Note: the PDK is modified. The flow below ran on IHP SG13G2 with a modified .lib file, in which the cells' delays, pin capacitances and power were randomly rescaled. The results are therefore not those of the original IHP SG13G2. The other PDK files (.lef, .gds, wire RC) are unchanged.

File: config.mk
export PLATFORM = ihp-sg13g2
export DESIGN_NAME = matrix_opposite_sequencer
export DESIGN_NICKNAME = d
export VERILOG_FILES = /design/src/rtl/matrix_opposite_sequencer.sv
export SDC_FILE = /design/constraint.sdc
export NUM_CORES = 1
export LEC_CHECK = 0
export ABC_AREA = 1
export BUFFER_PORTS_ARGS = -buffer_cell sg13g2_buf_2
export CORE_MARGIN = 25
export CORE_UTILIZATION = 65
export CTS_BUF_LIST = sg13g2_buf_8
export DETAILED_ROUTE_END_ITERATION = 10
export LIB_FILES = /design/modified/sg13g2_stdcell_typ_1p20V_25C.lib
export PLACE_DENSITY = 0.89
export SYNTH_ARGS = -nofsm -noshare
export SYNTH_HDL_FRONTEND = slang
export SYNTH_SLANG_ARGS = --single-unit
File: constraint.sdc
create_clock -name i_clk -period 2.45 [get_ports i_clk]
set_input_delay 0.49 -clock i_clk [delete_from_list [all_inputs] [get_ports i_clk]]
set_output_delay 0.49 -clock i_clk [all_outputs]
set_load 0.005 [all_outputs]
File: src/rtl/matrix_opposite_sequencer.sv
// Matrix-opposite sequencer: loads an NxN signed byte matrix, negates all 25 buffer
// elements in one cycle, stores the NxN result back. OPPOSITE_SAT_EN selects saturating negation.
`timescale 1ns/1ps
module matrix_opposite_sequencer #(
  parameter int ADDR_W = 8
) (
  input  logic              i_clk,
  input  logic              i_rst_n,
  input  logic              i_start,
  input  logic [2:0]        i_size,
  input  logic [ADDR_W-1:0] i_src_addr,
  input  logic [ADDR_W-1:0] i_dst_addr,
  output logic              o_mem_rd_en,
  output logic              o_mem_wr_en,
  output logic [ADDR_W-1:0] o_mem_addr,
  output logic [7:0]        o_mem_wr_data,
  input  logic [7:0]        i_mem_rd_data,
  output logic              o_busy,
  output logic              o_done,
  output logic              o_err,
  output logic              o_ovf,
  output logic [199:0]      o_result_flat
);

  typedef enum logic [2:0] {
    S_IDLE    = 3'd0,
    S_LOAD    = 3'd1,
    S_DRAIN   = 3'd2,
    S_COMPUTE = 3'd3,
    S_STORE   = 3'd4,
    S_DONE    = 3'd5
  } state_t;

  state_t            r_state;
  state_t            w_state_next;

  logic [2:0]        r_size;
  logic [4:0]        r_n;
  logic [4:0]        r_k;
  logic [2:0]        r_row;
  logic [2:0]        r_col;
  logic [ADDR_W-1:0] r_src;
  logic [ADDR_W-1:0] r_dst;
  logic              r_err;
  logic              r_cap_vld;
  logic [4:0]        r_cap_pos;
  logic [199:0]      r_buf;
  logic [199:0]      r_result_flat;

  logic              w_size_ok;
  logic              w_accept;
  logic              w_last;
  logic [4:0]        w_pos;
  logic [4:0]        w_n_new;
  logic [ADDR_W-1:0] w_k_ext;
  logic [199:0]      w_neg_flat;

  assign w_size_ok = (i_size != 3'd0) && (i_size <= 3'd5);
  assign w_accept  = (r_state == S_IDLE) && i_start;
  assign w_last    = (r_k == (r_n - 5'd1));
  // Position of the current element inside the fixed 5x5 buffer.
  assign w_pos     = ({2'b00, r_row} * 5'd5) + {2'b00, r_col};
  assign w_n_new   = {2'b00, i_size} * {2'b00, i_size};
  assign w_k_ext   = ADDR_W'(r_k);

  // State register
  always_ff @(posedge i_clk or negedge i_rst_n) begin
    if (!i_rst_n) begin
      r_state <= S_IDLE;
    end else begin
      r_state <= w_state_next;
    end
  end

  // Next-state logic
  always_comb begin
    w_state_next = r_state;
    case (r_state)
      S_IDLE:    if (i_start) w_state_next = w_size_ok ? S_LOAD : S_DONE;
      S_LOAD:    if (w_last) w_state_next = S_DRAIN;
      S_DRAIN:   w_state_next = S_COMPUTE;
      S_COMPUTE: w_state_next = S_STORE;
      S_STORE:   if (w_last) w_state_next = S_DONE;
      S_DONE:    w_state_next = S_IDLE;
      default:   w_state_next = S_IDLE;
    endcase
  end

  // Output logic
  always_comb begin
    o_mem_rd_en   = 1'b0;
    o_mem_wr_en   = 1'b0;
    o_mem_addr    = '0;
    o_mem_wr_data = 8'h00;
    case (r_state)
      S_LOAD: begin
        o_mem_rd_en = 1'b1;
        o_mem_addr  = r_src + w_k_ext;
      end
      S_STORE: begin
        o_mem_wr_en   = 1'b1;
        o_mem_addr    = r_dst + w_k_ext;
        o_mem_wr_data = r_result_flat[{w_pos, 3'b000} +: 8];
      end
      default: ;
    endcase
    o_busy = (r_state != S_IDLE);
    o_done = (r_state == S_DONE);
    o_err  = (r_state == S_DONE) && r_err;
  end

  // Command latch and element walk (k, row, col) shared by LOAD and STORE.
  always_ff @(posedge i_clk or negedge i_rst_n) begin
    if (!i_rst_n) begin
      r_size    <= 3'd0;
      r_n       <= 5'd0;
      r_k       <= 5'd0;
      r_row     <= 3'd0;
      r_col     <= 3'd0;
      r_src     <= '0;
      r_dst     <= '0;
      r_err     <= 1'b0;
      r_cap_vld <= 1'b0;
      r_cap_pos <= 5'd0;
    end else begin
      // Read data lags the request by one cycle; remember where it belongs.
      r_cap_vld <= (r_state == S_LOAD);
      r_cap_pos <= w_pos;
      if (w_accept) begin
        r_err <= !w_size_ok;
        r_k   <= 5'd0;
        r_row <= 3'd0;
        r_col <= 3'd0;
        if (w_size_ok) begin
          r_size <= i_size;
          r_n    <= w_n_new;
          r_src  <= i_src_addr;
          r_dst  <= i_dst_addr;
        end
      end else if ((r_state == S_LOAD) || (r_state == S_STORE)) begin
        if (w_last) begin
          r_k   <= 5'd0;
          r_row <= 3'd0;
          r_col <= 3'd0;
        end else begin
          r_k <= r_k + 5'd1;
          if (r_col == (r_size - 3'd1)) begin
            r_col <= 3'd0;
            r_row <= r_row + 3'd1;
          end else begin
            r_col <= r_col + 3'd1;
          end
        end
      end
    end
  end

  // Operand buffer: cleared on a legal command so unused entries stay zero.
  always_ff @(posedge i_clk or negedge i_rst_n) begin
    if (!i_rst_n) begin
      r_buf <= '0;
    end else if (w_accept && w_size_ok) begin
      r_buf <= '0;
    end else if (r_cap_vld) begin
      r_buf[{r_cap_pos, 3'b000} +: 8] <= i_mem_rd_data;
    end
  end

`ifdef OPPOSITE_SAT_EN
  logic [24:0] w_is_min;
  logic        r_ovf;
`endif

  generate
    for (genvar gi = 0; gi < 25; gi++) begin : g_neg
`ifdef OPPOSITE_SAT_EN
      assign w_is_min[gi] = (r_buf[gi*8 +: 8] == 8'h80);
      assign w_neg_flat[gi*8 +: 8] = w_is_min[gi] ? 8'h7F : (~r_buf[gi*8 +: 8] + 8'd1);
`else
      assign w_neg_flat[gi*8 +: 8] = ~r_buf[gi*8 +: 8] + 8'd1;
`endif
    end
  endgenerate

  always_ff @(posedge i_clk or negedge i_rst_n) begin
    if (!i_rst_n) begin
      r_result_flat <= '0;
    end else if (r_state == S_COMPUTE) begin
      r_result_flat <= w_neg_flat;
    end
  end

  assign o_result_flat = r_result_flat;

`ifdef OPPOSITE_SAT_EN
  always_ff @(posedge i_clk or negedge i_rst_n) begin
    if (!i_rst_n) begin
      r_ovf <= 1'b0;
    end else if (w_accept) begin
      r_ovf <= 1'b0;
    end else if (r_state == S_COMPUTE) begin
      r_ovf <= |w_is_min;
    end
  end
  assign o_ovf = r_ovf;
`else
  assign o_ovf = 1'b0;
`endif

endmodule

File: ihp-sg13g2_excerpts/config.mk
# Excerpt of ihp-sg13g2/config.mk
# The design's config.mk overrides what is set with ?=.
export DONT_USE_CELLS += \
sg13g2_lgcp_1 \
sg13g2_sighold \
sg13g2_slgcp_1 \
sg13g2_dfrbp_2
export IO_PLACER_V ?= Metal2
export IO_PLACER_H ?= Metal3
export CORE_MARGIN ?= 17.5
export PLACE_DENSITY ?= 0.65
export MIN_ROUTING_LAYER    ?= Metal2
export MAX_ROUTING_LAYER    ?= Metal5
File: ihp-sg13g2_excerpts/tech.lef
# Excerpt of ihp-sg13g2/lef/sg13g2_tech.lef
LAYER Metal2
  TYPE ROUTING ;
  DIRECTION VERTICAL ;
  PITCH 0.48 ;
  WIDTH 0.20 ;
END Metal2
LAYER Metal3
  TYPE ROUTING ;
  DIRECTION HORIZONTAL ;
  PITCH 0.42 ;
  WIDTH 0.20 ;
END Metal3
LAYER Metal4
  TYPE ROUTING ;
  DIRECTION VERTICAL ;
  PITCH 0.48 ;
  WIDTH 0.20 ;
END Metal4
LAYER Metal5
  TYPE ROUTING ;
  DIRECTION HORIZONTAL ;
  PITCH 0.42 ;
  WIDTH 0.20 ;
END Metal5
# Excerpt of ihp-sg13g2/lef/sg13g2_stdcell.lef
SITE CoreSite
  CLASS CORE ;
  SIZE 0.48 BY 3.78 ;
END CoreSite
File: ihp-sg13g2_excerpts/setRC.tcl
# Excerpt of ihp-sg13g2/setRC.tcl
# Resistance in kohm and capacitance in pF, per um of wire. Final timing uses extracted values instead.
set_layer_rc -layer Metal2 -resistance 2.53519E-03 -capacitance 1.69121E-04
set_layer_rc -layer Metal3 -resistance 1.54329E-03 -capacitance 1.82832E-04
set_layer_rc -layer Metal4 -resistance 6.31424E-04 -capacitance 1.66454E-04
set_layer_rc -layer Metal5 -resistance 6.84051E-04 -capacitance 8.57431E-05
set_wire_rc -signal -resistance 2.07259E-03 -capacitance 1.73072E-04
set_wire_rc -clock -resistance 2.48603E-03 -capacitance 1.44812E-04
File: ihp-sg13g2_excerpts/modified/cells.lib
/* Modified .lib (not the original IHP SG13G2 values) */
/* An excerpt, not the whole library; the values are the modified ones that the flow read. It holds,
   for a selection of cell families, the type with the most instances after synthesis of the first
   run. Some cells of the worst setup path after layout of the first run are included. Delay tables
   are given for some arcs of that path, cut to the rows and columns near its slews and loads.
   Further tables are examples, with their first few index points only. Other cells, attributes and
   tables are omitted. */
/* /design/modified/sg13g2_stdcell_typ_1p20V_25C.lib (modified) */
library (sg13g2_stdcell_typ_1p20V_25C) {
  delay_model : table_lookup;
  capacitive_load_unit (1,pf);
  leakage_power_unit : "1pW";
  time_unit : "1ns";
  voltage_unit : "1V";
  input_threshold_pct_fall : 50;
  input_threshold_pct_rise : 50;
  nom_voltage : 1.2;
  output_threshold_pct_fall : 50;
  output_threshold_pct_rise : 50;
  slew_lower_threshold_pct_fall : 20;
  slew_lower_threshold_pct_rise : 20;
  slew_upper_threshold_pct_fall : 80;
  slew_upper_threshold_pct_rise : 80;
  power_lut_template (POWER_7x7ds1) {
    variable_1 : input_transition_time;
    variable_2 : total_output_net_capacitance;
  }
  lu_table_template (TIMING_DELAY_7x7ds1) {
    variable_1 : input_net_transition;
    variable_2 : total_output_net_capacitance;
  }
  power_lut_template (passive_POWER_7x1ds1) {
    variable_1 : input_transition_time;
  }
  cell (sg13g2_a21oi_1) {
    area : 9.072;
    cell_leakage_power : 87.0025;
    pin (Y) {
      direction : "output";
      function : "!((A1*A2)+B1)";
      max_capacitance : 0.3;
      timing () {
        related_pin : "A1";
        timing_sense : negative_unate;
        timing_type : combinational;
        cell_rise (TIMING_DELAY_7x7ds1) {
          index_1 ("0.0186, 0.0966");
          index_2 ("0.001, 0.0234");
          values ( \
            "0.0572304, 0.218018", \
            "0.0886303, 0.257618" \
          );
        }
      }
    }
    pin (A1) {
      direction : "input";
      capacitance : 0.00247141;
    }
    pin (A2) {
      direction : "input";
      capacitance : 0.00250058;
    }
    pin (B1) {
      direction : "input";
      capacitance : 0.0023602;
    }
  }
  cell (sg13g2_and3_1) {
    area : 12.7008;
    cell_leakage_power : 74.7976;
    pin (X) {
      direction : "output";
      function : "(A*B*C)";
      max_capacitance : 0.3;
      timing () {
        related_pin : "A";
        timing_sense : positive_unate;
        timing_type : combinational;
        cell_rise (TIMING_DELAY_7x7ds1) {
          index_1 ("0.0186, 0.0966, 0.174");
          index_2 ("0.001, 0.0234, 0.039");
          values ( \
            "0.0872034, 0.160543, 0.203187", \
            "0.118049, 0.191883, 0.234807", \
            "0.140504, 0.215827, 0.258772" \
          );
        }
      }
    }
    pin (A) {
      direction : "input";
      capacitance : 0.00263715;
    }
    pin (B) {
      direction : "input";
      capacitance : 0.00261499;
    }
    pin (C) {
      direction : "input";
      capacitance : 0.00262338;
    }
  }
  cell (sg13g2_buf_1) {
    area : 7.2576;
    cell_leakage_power : 65.087;
    pin (X) {
      direction : "output";
      function : "A";
      max_capacitance : 0.3;
    }
    pin (A) {
      direction : "input";
      capacitance : 0.00233129;
    }
  }
  cell (sg13g2_buf_8) {
    area : 23.5872;
    pin (X) {
      direction : "output";
      function : "A";
      max_capacitance : 2.4;
      timing () {
        related_pin : "A";
        timing_sense : positive_unate;
        timing_type : combinational;
        cell_fall (TIMING_DELAY_7x7ds1) {
          index_1 ("0.0186, 0.0966");
          index_2 ("0.001, 0.1872, 0.312");
          values ( \
            "0.0466502, 0.0951522, 0.121583", \
            "0.0741465, 0.123544, 0.150019" \
          );
        }
      }
    }
    pin (A) {
      direction : "input";
      capacitance : 0.00882275;
    }
  }
  cell (sg13g2_dfrbpq_1) {
    area : 48.9888;
    cell_leakage_power : 398.202;
    pin (Q) {
      direction : "output";
      function : "IQ";
      max_capacitance : 0.3;
      timing () {
        related_pin : "CLK";
        timing_sense : non_unate;
        timing_type : rising_edge;
        cell_rise (TIMING_DELAY_7x7ds1) {
          index_1 ("0.0186, 0.0966");
          index_2 ("0.0234, 0.039, 0.0648");
          values ( \
            "0.157305, 0.188059, 0.239087", \
            "0.184388, 0.215225, 0.265999" \
          );
        }
      }
    }
    pin (CLK) {
      direction : "input";
      capacitance : 0.00318513;
      internal_power () {
        rise_power (passive_POWER_7x1ds1) {
          index_1 ("0.0186, 0.0966");
          values ( \
            "0.0108259, 0.0104473" \
          );
        }
      }
    }
    pin (D) {
      direction : "input";
      capacitance : 0.00163256;
    }
    pin (RESET_B) {
      direction : "input";
      capacitance : 0.00584966;
    }
    ff (IQ,IQN) {
      clear : "RESET_B'";
      clocked_on : "CLK";
      next_state : "D";
    }
  }
  cell (sg13g2_inv_1) {
    area : 5.4432;
    cell_leakage_power : 37.1719;
    pin (Y) {
      direction : "output";
      function : "!(A)";
      max_capacitance : 0.3;
      timing () {
        related_pin : "A";
        timing_sense : negative_unate;
        timing_type : combinational;
        cell_rise (TIMING_DELAY_7x7ds1) {
          index_1 ("0.0186, 0.0966, 0.174");
          index_2 ("0.001, 0.0234, 0.039, 0.0648");
          values ( \
            "0.0176856, 0.0730113, 0.110198, 0.171583", \
            "0.0342567, 0.109546, 0.148214, 0.209798", \
            "0.042535, 0.138486, 0.181664, 0.24592" \
          );
        }
      }
    }
    pin (A) {
      direction : "input";
      capacitance : 0.00235131;
    }
  }
  cell (sg13g2_mux2_1) {
    area : 18.144;
    cell_leakage_power : 211.852;
    pin (X) {
      direction : "output";
      function : "(!S*A0)+(S*A1)";
      max_capacitance : 0.3;
      timing () {
        related_pin : "A0";
        timing_sense : positive_unate;
        timing_type : combinational;
        cell_rise (TIMING_DELAY_7x7ds1) {
          index_1 ("0.0186, 0.0966, 0.174");
          index_2 ("0.001, 0.0234");
          values ( \
            "0.0629876, 0.119291", \
            "0.0913016, 0.14787", \
            "0.110569, 0.16785" \
          );
        }
      }
    }
    pin (A0) {
      direction : "input";
      capacitance : 0.00269713;
    }
    pin (A1) {
      direction : "input";
      capacitance : 0.00279807;
    }
    pin (S) {
      direction : "input";
      capacitance : 0.0048988;
    }
  }
  cell (sg13g2_nand2_1) {
    area : 7.2576;
    cell_leakage_power : 42.2477;
    pin (Y) {
      direction : "output";
      function : "!(A*B)";
      max_capacitance : 0.3;
      timing () {
        related_pin : "B";
        timing_sense : negative_unate;
        timing_type : combinational;
        cell_fall (TIMING_DELAY_7x7ds1) {
          index_1 ("0.0966, 0.174");
          index_2 ("0.001, 0.0234, 0.039");
          values ( \
            "0.0626791, 0.173313, 0.241004", \
            "0.0776698, 0.206177, 0.277202" \
          );
        }
      }
      internal_power () {
        related_pin : "B";
        rise_power (POWER_7x7ds1) {
          index_1 ("0.0186, 0.0966, 0.174");
          index_2 ("0.001, 0.0234");
          values ( \
            "0.0020716, 0.00222829", \
            "0.00190959, 0.00208372", \
            "0.00203314, 0.00201823" \
          );
        }
      }
    }
    pin (A) {
      direction : "input";
      capacitance : 0.00242418;
    }
    pin (B) {
      direction : "input";
      capacitance : 0.00250162;
    }
  }
  cell (sg13g2_nor2_1) {
    area : 7.2576;
    cell_leakage_power : 72.1434;
    pin (Y) {
      direction : "output";
      function : "!(A+B)";
      max_capacitance : 0.3;
      timing () {
        related_pin : "A";
        timing_sense : negative_unate;
        timing_type : combinational;
        cell_fall (TIMING_DELAY_7x7ds1) {
          index_1 ("0.0186, 0.0966");
          index_2 ("0.001, 0.0234, 0.039");
          values ( \
            "0.0248955, 0.0758929, 0.110144", \
            "0.0509223, 0.122015, 0.15882" \
          );
        }
      }
    }
    pin (A) {
      direction : "input";
      capacitance : 0.00234132;
    }
    pin (B) {
      direction : "input";
      capacitance : 0.00224768;
    }
  }
  cell (sg13g2_o21ai_1) {
    area : 9.072;
    cell_leakage_power : 79.7832;
    pin (Y) {
      direction : "output";
      function : "!((A1+A2)*B1)";
      max_capacitance : 0.3;
      timing () {
        related_pin : "A2";
        timing_sense : negative_unate;
        timing_type : combinational;
        cell_fall (TIMING_DELAY_7x7ds1) {
          index_1 ("0.174, 0.3294");
          index_2 ("0.001, 0.0234");
          values ( \
            "0.0534426, 0.140333", \
            "0.0641143, 0.173388" \
          );
        }
      }
      internal_power () {
        related_pin : "B1";
        rise_power (POWER_7x7ds1) {
          index_1 ("0.0186, 0.0966, 0.174");
          index_2 ("0.001, 0.0234, 0.039");
          values ( \
            "0.001519, 0.00197964, 0.0019728", \
            "0.00138144, 0.00176794, 0.00180289", \
            "0.00151444, 0.00163819, 0.00176049" \
          );
        }
      }
    }
    pin (A1) {
      direction : "input";
      capacitance : 0.00256238;
    }
    pin (A2) {
      direction : "input";
      capacitance : 0.00253886;
    }
    pin (B1) {
      direction : "input";
      capacitance : 0.00243932;
    }
  }
  cell (sg13g2_or3_1) {
    area : 12.7008;
    cell_leakage_power : 109.731;
    pin (X) {
      direction : "output";
      function : "(A+B+C)";
      max_capacitance : 0.3;
      timing () {
        related_pin : "A";
        timing_sense : positive_unate;
        timing_type : combinational;
        cell_rise (TIMING_DELAY_7x7ds1) {
          index_1 ("0.0186, 0.0966, 0.174");
          index_2 ("0.001, 0.0234, 0.039");
          values ( \
            "0.0516451, 0.105758, 0.140726", \
            "0.0843536, 0.138782, 0.173718", \
            "0.106591, 0.161893, 0.196798" \
          );
        }
      }
    }
    pin (A) {
      direction : "input";
      capacitance : 0.00207538;
    }
    pin (B) {
      direction : "input";
      capacitance : 0.0020221;
    }
    pin (C) {
      direction : "input";
      capacitance : 0.00192246;
    }
  }
  cell (sg13g2_tielo) {
    area : 7.2576;
    cell_leakage_power : 34.7088;
    pin (L_LO) {
      direction : "output";
      function : "0";
    }
  }
  cell (sg13g2_xor2_1) {
    area : 14.5152;
    cell_leakage_power : 103.498;
    pin (X) {
      direction : "output";
      function : "(A^B)";
      max_capacitance : 0.3;
      timing () {
        related_pin : "A";
        timing_sense : non_unate;
        timing_type : combinational;
        cell_rise (TIMING_DELAY_7x7ds1) {
          index_1 ("0.0186, 0.0966, 0.174");
          index_2 ("0.001, 0.0234");
          values ( \
            "0.073995, 0.24024", \
            "0.110048, 0.281946", \
            "0.132111, 0.317054" \
          );
        }
      }
    }
    pin (A) {
      direction : "input";
      capacitance : 0.00453876;
    }
    pin (B) {
      direction : "input";
      capacitance : 0.00405713;
    }
  }
}
The following results are with the modified .lib, not the original.
After elaboration in Yosys (flattened, before gate mapping):

Cells that the tools add are included.

* equal/unequal tests: 10
* shifts and indexed selects: 3
* add/subtract/negate cells: 34
* multiplexer cells: 23
* order comparisons: 1
* divide/modulo/power cells: 0
* multipliers: 2
* reductions and logical operators: 15
* bitwise gates (word level): 25

Operators by type and width (number)
* 200-bit 2-to-1 mux: 2
* 8-bit by 1-bit adder with 8-bit output, second input constant: 25
* 200-bit bitwise mux: 1
* 8-bit NOT: 25
* 8-bit by 10-bit variable shift with 200-bit output, first input constant: 1
* 200-bit by 9-bit indexed part select with 8-bit output: 1
* 8-bit by 10-bit indexed part select with 200-bit output: 1
* 3-bit 2-to-1 mux: 12
* 8-bit by 5-bit adder with 8-bit output: 2
* 8-bit one-hot mux with 2 select lines: 1
* 5-bit 2-to-1 mux: 3
* 3-bit one-hot mux with 5 select lines: 1
* 8-bit negation with 10-bit output: 1
* 3-bit nonzero test: 3
* 8-bit 2-to-1 mux: 1
* 3-bit by 1-bit adder with 3-bit output, second input constant: 2
* 3-bit by 2-bit == test with 1-bit output, second input constant: 2
* 3-bit == test, second input constant: 2
* 2-bit inequality test, second input constant: 3
* 5-bit by 1-bit adder with 5-bit output, second input constant: 1
* 5-bit by 3-bit adder with 5-bit output: 1
* 5-bit == test: 1
* 3-bit by 3-bit multiplier with 5-bit output: 1
* 3-bit by 3-bit multiplier with 5-bit output, second input constant: 1
* 13 further kinds: 19

* latch bits: 0
* RAM bits: 0
* memories: 0
* ROM bits: 0
* register bits: 445
* output and inout bits: 222

Longest topological paths before layout:

Gate-level depths: netlist of the first run.

* word-level depth: 6
* mapped depth: 20
* depth with buffers taken out: 19

Least setup slack after synthesis of the first run:

No wires, ideal clock.

* path type: reg2out
* from: register r_row[0]
* to: output o_mem_wr_data[0]
* required time: 1.960 ns
* arrival: 1.122 ns
* path slack: 0.838 ns
* buffers on the path: 3
* cell stages (with the launch flop): 12
* path through: dfrbpq_1 buf_16 xnor2_1 nand2b_1 xnor2_1 xnor2_1 buf_8 nand2b_2 buf_4 o21ai_1 nor2_1 nor2_2

* longest elaborated chain between the ends: 4

RTL lines
* from (decl): line 40 `logic [2:0] r_row;`
* from (signal assigned): line 149 `r_row <= r_row + 3'd1;`
* 3-bit by 3-bit multiplier with 5-bit output: line 62 `assign w_pos = ({2'b00, r_row} * 5'd5) + {2'b00, r_col};`
* 5-bit by 3-bit adder with 5-bit output: line 62
* named net w_pos[3]: line 53 `logic [4:0] w_pos;`
* 200-bit by 9-bit indexed part select with 8-bit output: line 103 `o_mem_wr_data = r_result_flat[{w_pos, 3'b000} +: 8];`
* 8-bit 2-to-1 mux: line 95 `case (r_state)`
* to (decl): line 16 `output logic [7:0] o_mem_wr_data,`

The timed path passes the listed nets, and every way through them passes these cells.

Final worst setup path of the first run:

* from: register r_row[0]
* to: output o_mem_wr_data[1]

* longest elaborated chain between the ends: 4

RTL lines (line)
* 3-bit by 3-bit multiplier with 5-bit output: 62
* 5-bit by 3-bit adder with 5-bit output: 62
* 200-bit by 9-bit indexed part select with 8-bit output: 103
* 8-bit 2-to-1 mux: 95

Every way passes these cells.

Use of the excerpt's cells after synthesis of the first run:

Instances and area
* nand2_1: number 686, total area 4978.7 µm²
* dfrbpq_1: number 443, total area 21702.0 µm²
* o21ai_1: number 437, total area 3964.5 µm²
* inv_1: number 367, total area 1997.7 µm²
* nor2_1: number 250, total area 1814.4 µm²
* a21oi_1: number 172, total area 1560.4 µm²
* buf_1: number 112, total area 812.9 µm²
* mux2_1: number 104, total area 1887.0 µm²
* xor2_1: number 34, total area 493.5 µm²
* buf_8: number 5, total area 117.9 µm²
* and3_1: number 1, total area 12.7 µm²
* or3_1: number 1, total area 12.7 µm²
* tielo: number 1, total area 7.3 µm²
* other types (23): number 266, total area 2834.0 µm²
* all cells: number 2879, total area 42195.6 µm²

Cell delays on the worst setup path of the routed design of the first run:

Loads are pin plus wire capacitance. Wire resistance can move a delay away from a plain table lookup.

* path type: reg2out
* launch clock arrival: 0.2220 ns

Arc by arc
* dfrbpq_1: timing arc CLK -> Q, transitions rise -> rise, wire delay to the input 0.0000 ns, slew at the input 0.0239 ns, fanout 5, load capacitance 0.0390 pF, cell delay 0.1896 ns, arrival at the output 0.4116 ns
* nand2_1: timing arc B -> Y, transitions rise -> fall, wire delay to the input 0.0004 ns, slew at the input 0.1159 ns, fanout 3, load capacitance 0.0128 pF, cell delay 0.1270 ns, arrival at the output 0.5390 ns
* nor3_1: timing arc B -> Y, transitions fall -> rise, wire delay to the input 0.0001 ns, slew at the input 0.0955 ns, fanout 1, load capacitance 0.0072 pF, cell delay 0.1503 ns, arrival at the output 0.6894 ns
* nor2b_2: timing arc A -> Y, transitions rise -> fall, wire delay to the input 0.0001 ns, slew at the input 0.1272 ns, fanout 1, load capacitance 0.0097 pF, cell delay 0.0603 ns, arrival at the output 0.7498 ns
* buf_8: timing arc A -> X, transitions fall -> fall, wire delay to the input 0.0001 ns, slew at the input 0.0402 ns, fanout 8, load capacitance 0.0473 pF, cell delay 0.0654 ns, arrival at the output 0.8152 ns
* inv_1: timing arc A -> Y, transitions fall -> rise, wire delay to the input 0.0011 ns, slew at the input 0.0243 ns, fanout 5, load capacitance 0.0271 pF, cell delay 0.0842 ns, arrival at the output 0.9006 ns
* buf_1: timing arc A -> X, transitions rise -> rise, wire delay to the input 0.0002 ns, slew at the input 0.0984 ns, fanout 5, load capacitance 0.0280 pF, cell delay 0.1197 ns, arrival at the output 1.0206 ns
* buf_1: timing arc A -> X, transitions rise -> rise, wire delay to the input 0.0009 ns, slew at the input 0.0891 ns, fanout 5, load capacitance 0.0320 pF, cell delay 0.1253 ns, arrival at the output 1.1468 ns
* buf_1: timing arc A -> X, transitions rise -> rise, wire delay to the input 0.0007 ns, slew at the input 0.1008 ns, fanout 8, load capacitance 0.0346 pF, cell delay 0.1340 ns, arrival at the output 1.2815 ns
* nand2_1: timing arc B -> Y, transitions rise -> fall, wire delay to the input 0.0009 ns, slew at the input 0.1086 ns, fanout 1, load capacitance 0.0043 pF, cell delay 0.0817 ns, arrival at the output 1.3641 ns
* a21oi_1: timing arc A1 -> Y, transitions fall -> rise, wire delay to the input 0.0000 ns, slew at the input 0.0474 ns, fanout 1, load capacitance 0.0187 pF, cell delay 0.1983 ns, arrival at the output 1.5624 ns
* o21ai_1: timing arc A2 -> Y, transitions rise -> fall, wire delay to the input 0.0004 ns, slew at the input 0.2224 ns, fanout 1, load capacitance 0.0037 pF, cell delay 0.0680 ns, arrival at the output 1.6308 ns
* inv_1: timing arc A -> Y, transitions fall -> rise, wire delay to the input 0.0000 ns, slew at the input 0.0399 ns, fanout 1, load capacitance 0.0047 pF, cell delay 0.0322 ns, arrival at the output 1.6630 ns
* nor2_1: timing arc A -> Y, transitions rise -> fall, wire delay to the input 0.0000 ns, slew at the input 0.0261 ns, fanout 1, load capacitance 0.0051 pF, cell delay 0.0371 ns, arrival at the output 1.7002 ns
* nor2_2: timing arc A -> Y, transitions fall -> rise, wire delay to the input 0.0000 ns, slew at the input 0.0316 ns, fanout 1, load capacitance 0.0246 pF, cell delay 0.1135 ns, arrival at the output 1.8137 ns
* buf_2: timing arc A -> X, transitions rise -> rise, wire delay to the input 0.0008 ns, slew at the input 0.1163 ns, fanout 1, load capacitance 0.0102 pF, cell delay 0.0844 ns, arrival at the output 1.8989 ns

* arrival: 1.8991 ns
* required time: 1.9600 ns
* path slack: 0.0609 ns

The following results are with the modified .lib, not the original.
==> results.sh, run 1 <==
export IMPL_outcome="complete, no violations"
export IMPL_cp_required_ps=1960
export IMPL_rsz0062_at_grt="true"
export IMPL_p_leak_nw=908
export IMPL_finalSetupViolations=0
export IMPL_preCtsSetupSlack_ps=162
export IMPL_clkTransAtPathRegs_ps=20
export IMPL_drt_iter0_drc=1969
export IMPL_num_rows=67
export IMPL_syn_cell_area_um2=42200
export IMPL_vias=21600
export IMPL_cts_tree="done"
export IMPL_period_minus_slack_ps=2390
export IMPL_wl_metal2_um=46300
export IMPL_seq_area_frac_synth=0.514
export IMPL_hold_viol_final=0
export IMPL_synthMuxAreaShare=0.0452
export IMPL_synth_top_flop_cell="dfrbpq_1"
export IMPL_yosys_area_top_type="dfrbpq_1"
export IMPL_worst_slack_ps=60.9
export IMPL_die_h_um=305
export IMPL_critPathCaptureType="output pin"
export IMPL_synth_cell_types=36
export IMPL_gp_congestion=0.594
export IMPL_detail_route_wl_per_cell_um=31.3
export IMPL_synth_comb_area_leader="simple AND/OR/NAND/NOR gates"
export IMPL_routed_wl_metal3_um=44000
export IMPL_numPortBuffers=250
export IMPL_fmax_mhz=419
export IMPL_drc_errors=0
export IMPL_placedInstanceArea_um2=44700
export IMPL_clock_path_buffers=3
export IMPL_hp_class="reg2reg"
export IMPL_fin_crit_sh=0.975
export IMPL_fin_area_um2=46300
export IMPL_tns_ps=0
export IMPL_syn_to_final_growth_pct=9.80
export IMPL_slew_violations=0
export IMPL_grt_overflow_total=0
export IMPL_yosysTopAreaCellShare=0.514
export IMPL_track_usage=0.138
export IMPL_slew_headroom=0.814
export IMPL_cts_root_buf="buf_8"
export IMPL_grt_pass1_vias=20200
export IMPL_syn_area_per_cell_um2=14.7
export IMPL_synthXorXnorAreaFrac=0.0230
export IMPL_wirelength_um=102000
export IMPL_fanout_violations=0
export IMPL_start_kind="flip-flop"
export IMPL_worstMarginPinSlew_ps=466
export IMPL_layout_nets=3294
export IMPL_cts_sinks=443
export IMPL_core_area_um2=64300
export IMPL_via_per_inst=6.61
export IMPL_worstSetupPathType="reg2out"
export IMPL_grt_pass1_wl_um=149000
export IMPL_hpwl_um=82100
export IMPL_wl_metal4_um=11300
export IMPL_skew_ps=15.1
export IMPL_cp_max_fo=8
export IMPL_antenna_cells=0
export IMPL_synth_seq_cells=443
export IMPL_cts_inserted_buffers=65
export IMPL_io_pins=252
export IMPL_synth_commonest_cells="nand2_1 (686), dfrbpq_1 (443), o21ai_1 (437)"
export IMPL_cp_data_arrival_time_ps=1900
export IMPL_irDropWorstVdd_mv=21.5
export IMPL_grt_max_degree=9
export IMPL_max_cap_violations=0
export IMPL_insertion_delay_ps=230
export IMPL_synth_warnings=1
export IMPL_die_w_um=305
export IMPL_synth_fp_nets=2909
export IMPL_ant_nets=0
export IMPL_tap_cells=0
export IMPL_drive_above_1_share=0.123
export IMPL_synthCells=2879
export IMPL_fp_dieArea_um2=92900
export IMPL_hold_buffers=0
export IMPL_fillers=2753
export IMPL_start_util=0.656
export IMPL_netlist_top_cells_area="dfrbpq_1 (51%), nand2_1 (12%), o21ai_1 (9.4%)"
export IMPL_antenna_found_initial=0
export IMPL_power_density_nw_per_um2=621
export IMPL_ctsHtreeMaxLevel=3
export IMPL_dr_pass1_iters=5
export IMPL_synth_compound_area_share=0.136
export IMPL_synthSimpleGateAreaFrac=0.192
export IMPL_synth_most_common_cell="nand2_1"
## worst max-delay path, cell delays in order, from the launching register on
cell	delay [ps]
dfrbpq_1	190
nand2_1	130
nor3_1	150
nor2b_2	60
buf_8	70
inv_1	80
buf_1	120
buf_1	130
buf_1	130
nand2_1	80
a21oi_1	200
o21ai_1	70
inv_1	30
nor2_1	40
nor2_2	110
buf_2	80
## cell type report
| class | instances | area [µm²] | area share |
|---|---|---|---|
| clock buffers | 65 | 1530 | 0.0331 |
| clock inverters | 1 | 18.1 | 0.000392 |
| inverters | 394 | 2240 | 0.0483 |
| multi-input cells | 1872 | 16800 | 0.363 |
| flip-flops and latches | 443 | 21700 | 0.468 |
| tie cells | 1 | 7.26 | 0.000157 |
| repair buffers | 487 | 4030 | 0.0869 |
## per-stage QoR
step	utilization	hold slack, ps	std cells	total power [mW]
after floorplan	-	194	2879	19.6
after global placement	0.695	205	3194	22.9
after detailed placement	0.695	206	3194	23.4
after CTS	0.719	213	3260	28.4
after global routing	0.720	224	3263	30.0
final	0.720	213	3263	28.8
## repair_timing
| item | 4_1_cts | 5_1_grt |
|---|---|---|
| setup buffers | 0 | 3 |
| endpoints found under the setup margin | 8 | 9 |
| pin swaps | 0 | 1 |
| resized for setup | 1 | 12 |
## routing by layer
metal,part of all wire,up-vias,track usage
Metal5,0.0034,-,0.000882
Metal4,0.11,30,0.0207
Metal3,0.43,1342,0.211
Metal2,0.45,9997,0.335
Metal1,-,10200,-
## state kept, by name (all words and copies together) (netlist names)
register       flops
r_err              1
o_result_flat    200
r_cap_vld          1
r_src              8
r_k                5
r_size             3
r_col              3
r_cap_pos          5
r_row              3
r_n                3
r_dst              8
r_state            3
r_buf            200
## final timing paths
kind | start | cells after the start | to | slack, ps
setup / recovery | r_row[0] | 15 | o_mem_wr_data[1] | 60
hold / removal | r_n[4] | 2 | r_n[4] | 210
setup reg to reg | r_state[0] | 12 | r_buf[149] | 790
hold reg to reg | r_n[4] | 2 | r_n[4] | 210
max in group asynchronous | i_rst_n | 5 | r_buf[193] | 1270
min in group asynchronous | i_rst_n | 1 | o_result_flat[111] | 480
## power breakdown
part / internal, mW / switching (mW) / total (mW)
combinational: 4.59 / 5.72 / 10.3
sequential: 12.4 / 1.07 / 13.5
clock: 3.12 / 1.89 / 5.01
## logic make-up (layout without fill, tap and decap cells)
| group | after synthesis | count (layout) |
|---|---|---|
| AOI/OAI and AO/OA | 627 | 627 |
| DFF | 443 | 443 |
| muxes | 105 | 105 |
| other | 1 | 1 |
| buffers and inverters | 563 | 947 |
| xor gates and xnor gates | 67 | 67 |
| and+or+nand+nor | 1073 | 1073 |
## layout by cell type, fill, tap and decap left out
master / netlist / layout
a21o_1: 16 / 16
a21oi_1: 172 / 164
a21oi_2: 0 / 8
a22oi_1: 2 / 2
and2_1: 1 / 1
and2_2: 1 / 1
and3_1: 1 / 1
buf_1: 112 / 224
buf_2: 40 / 262
buf_8: 5 / 66
dfrbpq_1: 443 / 443
inv_1: 367 / 367
inv_2: 17 / 17
inv_4: 9 / 9
inv_8: 1 / 2
mux2_1: 104 / 104
mux2_2: 1 / 1
nand2_1: 686 / 685
nand2_2: 6 / 7
nand2b_1: 25 / 25
nand2b_2: 1 / 1
nand3_1: 31 / 31
nand4_1: 3 / 3
nor2_1: 250 / 250
nor2_2: 21 / 21
nor2b_1: 7 / 6
nor2b_2: 3 / 4
nor3_1: 32 / 31
nor3_2: 0 / 1
nor4_1: 3 / 3
o21ai_1: 437 / 437
or2_1: 1 / 1
or3_1: 1 / 1
tielo: 1 / 1
xnor2_1: 33 / 33
xor2_1: 34 / 34
Note: power is estimated with default switching activity, not from simulation.
==> inputs of run 2 (changes only) <==
- BUFFER_PORTS_ARGS: -buffer_cell sg13g2_buf_2 -> -buffer_cell sg13g2_buf_1
The following results are with the modified .lib, not the original.
==> run 2 against run 1 <==
  * Via count up 0.18%
  * Die area unchanged
  * Register-to-register slack worse by 40 ps
  * Wire length up 1.7%
  * Fmax up 4.1%
  * Non-clock buffer count down 21
  * Power down 1.9%
  * Combinational power down 5%
  * Worst setup slack better by 95 ps
  * Design area down 1.4%
  * Clock power about the same
  * First-iteration DRC count up 12%
  * Critical endpoint is now o_mem_wr_data[2]
==> results.sh, run 2 (synthesis gave the netlist of run 1 again) <==
export IMPL_min_to="r_n[4]"
export IMPL_drive_above_1_share=0.0432
export IMPL_antenna_found_initial=0
export IMPL_vias=21600
export IMPL_clock_path_buffers=3
export IMPL_cts_tree="done"
export IMPL_timing_rr_end="r_buf[164]"
export IMPL_r2r_start="r_cap_pos[1]"
export IMPL_crit_path_max_incr_delay_ps=230
export IMPL_tns_ps=0
export IMPL_slew_headroom=0.786
export IMPL_layout_nets=3273
export IMPL_outcome="complete, no violations"
export IMPL_finalNonFillerCells=3242
export IMPL_start_kind="flip-flop"
export IMPL_detail_route_wl_per_cell_um=32.0
export IMPL_grt_pass1_wl_um=153000
export IMPL_die_h_um=305
export IMPL_fmax_mhz=436
export IMPL_dr_pass1_iters=5
export IMPL_worst_path_most_repeated_cell="buf_1"
export IMPL_cts_sinks=443
export IMPL_cts_root_buf="buf_8"
export IMPL_cts_inserted_buffers=65
export IMPL_grt_pass1_vias=20400
export IMPL_holdWs_ps=214
export IMPL_hp_class="reg2reg"
export IMPL_antenna_cells=0
export IMPL_hold_path_startpoint="r_n[4]"
export IMPL_worstMarginPinSlew_ps=537
export IMPL_start_util=0.656
export IMPL_wl_metal4_um=10100
export IMPL_fp_dieArea_um2=92900
export IMPL_cp_required_ps=1960
export IMPL_slew_violations=0
export IMPL_io_pins=252
export IMPL_irDropWorstVdd_mv=27.5
export IMPL_gp_congestion=0.596
export IMPL_r2r_cells=11
export IMPL_power_density_nw_per_um2=618
export IMPL_crit_start="r_row[0]"
export IMPL_die_w_um=305
export IMPL_worstSetupPathType="reg2out"
export IMPL_skew_ps=11.6
export IMPL_core_area_um2=64300
export IMPL_ctsHtreeMaxLevel=3
export IMPL_fillers=2862
export IMPL_clkTransAtPathRegs_ps=30
export IMPL_cp_cell_sequence="xnor2_1, xor2_1, nor2_1, inv_1, nand2_1, buf_1, buf_1, a21oi_1, o21ai_1, nand2_1, o21ai_1, nor2_2, buf_1"
export IMPL_holdPathStages=2
export IMPL_finalSetupViolations=0
export IMPL_final_common_cell="nand2_1"
export IMPL_numPortBuffers=250
export IMPL_track_usage=0.142
export IMPL_place_inst=3176
export IMPL_num_rows=67
export IMPL_wl_metal2_um=48200
export IMPL_cp_max_fo=8
export IMPL_cp_data_arrival_time_ps=1800
export IMPL_max_cap_violations=0
export IMPL_rsz0062_at_grt="false"
export IMPL_grt_overflow_total=0
export IMPL_insertion_delay_ps=230
export IMPL_tap_cells=0
export IMPL_power_mw=28.2
export IMPL_ant_nets=0
export IMPL_r2r_slack_ps=750
export IMPL_fanout_violations=0
export IMPL_via_per_inst=6.67
export IMPL_drc_errors=0
export IMPL_grt_max_degree=9
export IMPL_routed_wl_metal3_um=45200
export IMPL_hold_viol_final=0
export IMPL_drt_iter0_drc=2207
export IMPL_fin_crit_sh=0.937
export IMPL_period_minus_slack_ps=2290
export IMPL_critPathCaptureType="output pin"
export IMPL_hpwl_um=83300
export IMPL_syn_to_final_growth_pct=8.26
export IMPL_layout_common_cells="nand2_1 (686), buf_1 (454), dfrbpq_1 (443)"
export IMPL_wirelength_um=104000
export IMPL_p_leak_nw=911
export IMPL_crit_slowest_cell="nand2_1"
## run 2: area by class of cell
class                           count  area [µm²]  share of cell area
Sequential cell                   443       21700               0.475
Multi-Input combinational cell   1872       16800               0.367
Timing Repair Buffer              466        3420              0.0749
Inverter                          394        2240              0.0490
Clock buffer                       65        1530              0.0336
Clock inverter                      1        18.1            0.000397
Tie cell                            1        7.26            0.000159
## run 2: per-stage QoR
step                      area [µm²]  setup slack [ps]   util
after floorplan                42200               838      -
after global placement         44100               502  0.686
after detailed placement       44100               418  0.686
after CTS                      45700               163  0.710
after global routing           45700              19.8  0.710
final                          45700               155  0.710
## run 2: timing repair
action / CTS / global route
hold endpoints to repair: 0 / 0
setup buffers: 0 / 0
endpoints found under the setup margin: 0 / 5
gates resized for setup: 0 / 2
hold buffers: 0 / 0
## run 2: worst max path at each step
| stage | end | slack (ps) |
|---|---|---|
| finish | o_mem_wr_data[2] | 160 |
| global route | o_mem_wr_data[4] | 20 |
| CTS | o_mem_wr_data[3] | 160 |
| detailed placement | o_mem_wr_data[3] | 420 |
| global placement | o_mem_wr_data[4] | 500 |
| floorplan | o_mem_wr_data[0] | 840 |
## run 2: power breakdown
| part | switching, mW | internal, mW | total (mW) |
|---|---|---|---|
| Combinational | 5.65 | 4.09 | 9.74 |
| Sequential | 1.07 | 12.4 | 13.5 |
| Clock | 1.90 | 3.12 | 5.02 |
| Total | 8.62 | 19.6 | 28.2 |
## run 2: metal layers
layer | track usage | share of wire | vias to the layer above
Metal4 | 0.0144 | 0.097 | 41
Metal3 | 0.220 | 0.44 | 1350
Metal2 | 0.350 | 0.46 | 10100
Metal1 | - | - | 10200
Metal5 | 0 | 0.0023 | -
## run 2: critical path: cells and delay by family (launching register included)
| family | cells | cell delay (ps) |
|---|---|---|
| buf+inv | 4 | 370 |
| simple gates | 4 | 430 |
| compound gates | 3 | 220 |
| flops | 1 | 180 |
| xor+xnor | 2 | 370 |
==> inputs of run 3 (changes only) <==
- CORE_UTILIZATION: 65 -> 45
- GPL_TIMING_DRIVEN: unset -> 0
- PLACE_DENSITY: 0.89 -> 0.65
- SETUP_SLACK_MARGIN: unset -> 0.05
The following results are with the modified .lib, not the original.
==> run 3 against run 2 <==
  * Die area up 37%
  * Count of clock-buffer cells in the layout unchanged
  * Non-clock buffer count up 134
  * Combinational power rose by 19%
  * Clock power rose by 2%
  * Wire length grew 22%
  * Clock skew fell by 0.66 ps
  * Flip-flop and latch count unchanged
  * Worst setup slack lost 13 ps
  * Largest cell class unchanged
  * Largest power group unchanged
  * Highest routed layer unchanged
==> results.sh, run 3 (synthesis gave the netlist of run 1 again) <==
export IMPL_wl_metal4_um=5920
export IMPL_dr_max_layer_used="Metal5"
export IMPL_dr_pass1_iters=5
export IMPL_io_pins=252
export IMPL_cp_required_ps=1960
export IMPL_outcome="complete, no violations"
export IMPL_drt_iter0_drc=1435
export IMPL_grt_pass1_vias=21200
export IMPL_placedInstanceArea_um2=45300
export IMPL_start_kind="flip-flop"
export IMPL_cts_root_buf="buf_8"
export IMPL_power_density_nw_per_um2=639
export IMPL_irDropWorstVdd_mv=36.8
export IMPL_worstSetupPathType="reg2out"
export IMPL_routed_wl_metal3_um=65600
export IMPL_grt_max_degree=9
export IMPL_detail_route_wl_per_cell_um=37.4
export IMPL_die_h_um=356
export IMPL_core_area_um2=92500
export IMPL_skew_ps=11.0
export IMPL_p_leak_nw=1870
export IMPL_start_util=0.456
export IMPL_hpwl_um=103000
export IMPL_gp_congestion=0.608
export IMPL_via_per_inst=6.36
export IMPL_fanout_violations=0
export IMPL_cts_sinks=443
export IMPL_fin_area_um2=47100
export IMPL_cp_max_fo=8
export IMPL_critPathCaptureType="output pin"
export IMPL_drive_above_1_share=0.0681
export IMPL_cts_inserted_buffers=65
export IMPL_slew_headroom=0.822
export IMPL_antenna_cells=0
export IMPL_hold_viol_final=0
export IMPL_num_rows=80
export IMPL_insertion_delay_ps=240
export IMPL_ant_nets=0
export IMPL_worstMarginPinSlew_ps=445
export IMPL_cts_tree="done"
export IMPL_clock_path_buffers=3
export IMPL_hp_class="reg2reg"
export IMPL_syn_to_final_growth_pct=11.6
export IMPL_finalSetupViolations=0
export IMPL_final_common_cell="nand2_1"
export IMPL_max_cap_violations=0
export IMPL_vias=21500
export IMPL_grt_pass1_wl_um=176000
export IMPL_slew_violations=0
export IMPL_fmax_mhz=433
export IMPL_numPortBuffers=250
export IMPL_ctsHtreeMaxLevel=3
export IMPL_clkTransAtPathRegs_ps=30
export IMPL_layout_nets=3407
export IMPL_fin_crit_sh=0.942
export IMPL_layout_common_cells="nand2_1 (683), buf_1 (513), dfrbpq_1 (442)"
export IMPL_track_usage=0.126
export IMPL_fp_dieArea_um2=127000
export IMPL_drc_errors=0
export IMPL_wirelength_um=126000
export IMPL_cp_data_arrival_time_ps=1820
export IMPL_holdWs_ps=213
export IMPL_tap_cells=0
export IMPL_rsz0062_at_grt="true"
export IMPL_grt_overflow_total=0
export IMPL_power_mw=30.1
export IMPL_die_w_um=356
export IMPL_antenna_found_initial=0
export IMPL_wl_metal2_um=53200
export IMPL_period_minus_slack_ps=2310
## run 3: cell types whose count changed in the layout (fill, tap and decap cells not counted), moves of 2 or more
cell,previous run,this run
a21oi_1,172,163
a21oi_2,0,9
buf_1,454,513
buf_2,10,54
buf_4,1,25
buf_8,66,72
nand2_1,686,683
nand2_2,6,9
nor2_1,250,248
nor2_2,21,23
## run 3: timing repair
action / CTS / global route
gates resized for setup: 29 / 35
hold buffers: 0 / 0
endpoints found under the setup margin: 8 / 8
pin swaps: 5 / 16
setup buffers: 2 / 1
## run 3: layer usage
layer | vias to the layer above | track usage
Metal1 | 10400 | -
Metal2 | 10100 | 0.259
Metal3 | 864 | 0.238
Metal4 | 79 | 0.00571
Metal5 | - | 0.00295
## run 3: metrics by stage
stage                util  instances   TNS, ps  worst slack, ps
finish              0.510       3377         0              143
global route        0.510       3377         0             49.4
CTS                 0.508       3376         0             37.4
detailed placement  0.490       3307      -103            -56.4
global placement    0.476       3129  -2789240            -6570
floorplan               -       2879         0              838
## run 3: worst paths after layout
path / to / slack, ps / start / cells after the start
worst max-delay path: o_mem_wr_data[6] / 140 / r_col[1] / 16
worst min-delay path: r_buf[107] / 210 / r_buf[107] / 2
worst max register to register: o_result_flat[158] / 490 / r_state[0] / 13
worst min register to register: r_buf[107] / 210 / r_buf[107] / 2
max in group asynchronous: r_buf[43] / 1000 / i_rst_n / 6
min in group asynchronous: o_result_flat[97] / 750 / i_rst_n / 3
## run 3: power breakdown
group | internal, mW | switching (mW)
clock network | 3.11 | 1.99
registers | 12.4 | 1.02
logic | 5.08 | 6.53
total | 20.6 | 9.53
## run 3: layout make-up
class                   count  area (µm²)
multi-input cells        1872       16800
clock buffers              65        1530
inverters                 394        2240
clock inverters             2        16.3
flip-flops and latches    443       21700
tie cells                   1        7.26
plain buffers             169        1530
fillers                  5416       45400
repair buffers            431        3260
## run 3: critical path: stages, from the launching register on
cell      delay [ps]
dfrbpq_1         140
nor2_1           120
o21ai_1           60
nor2b_1           70
buf_2            100
inv_2             50
buf_2             80
buf_2            100
buf_2            100
buf_4             90
nand2_1           70
a21oi_2          170
o21ai_1           90
inv_1             30
nor2_1            40
nor2_2           150
buf_2            100
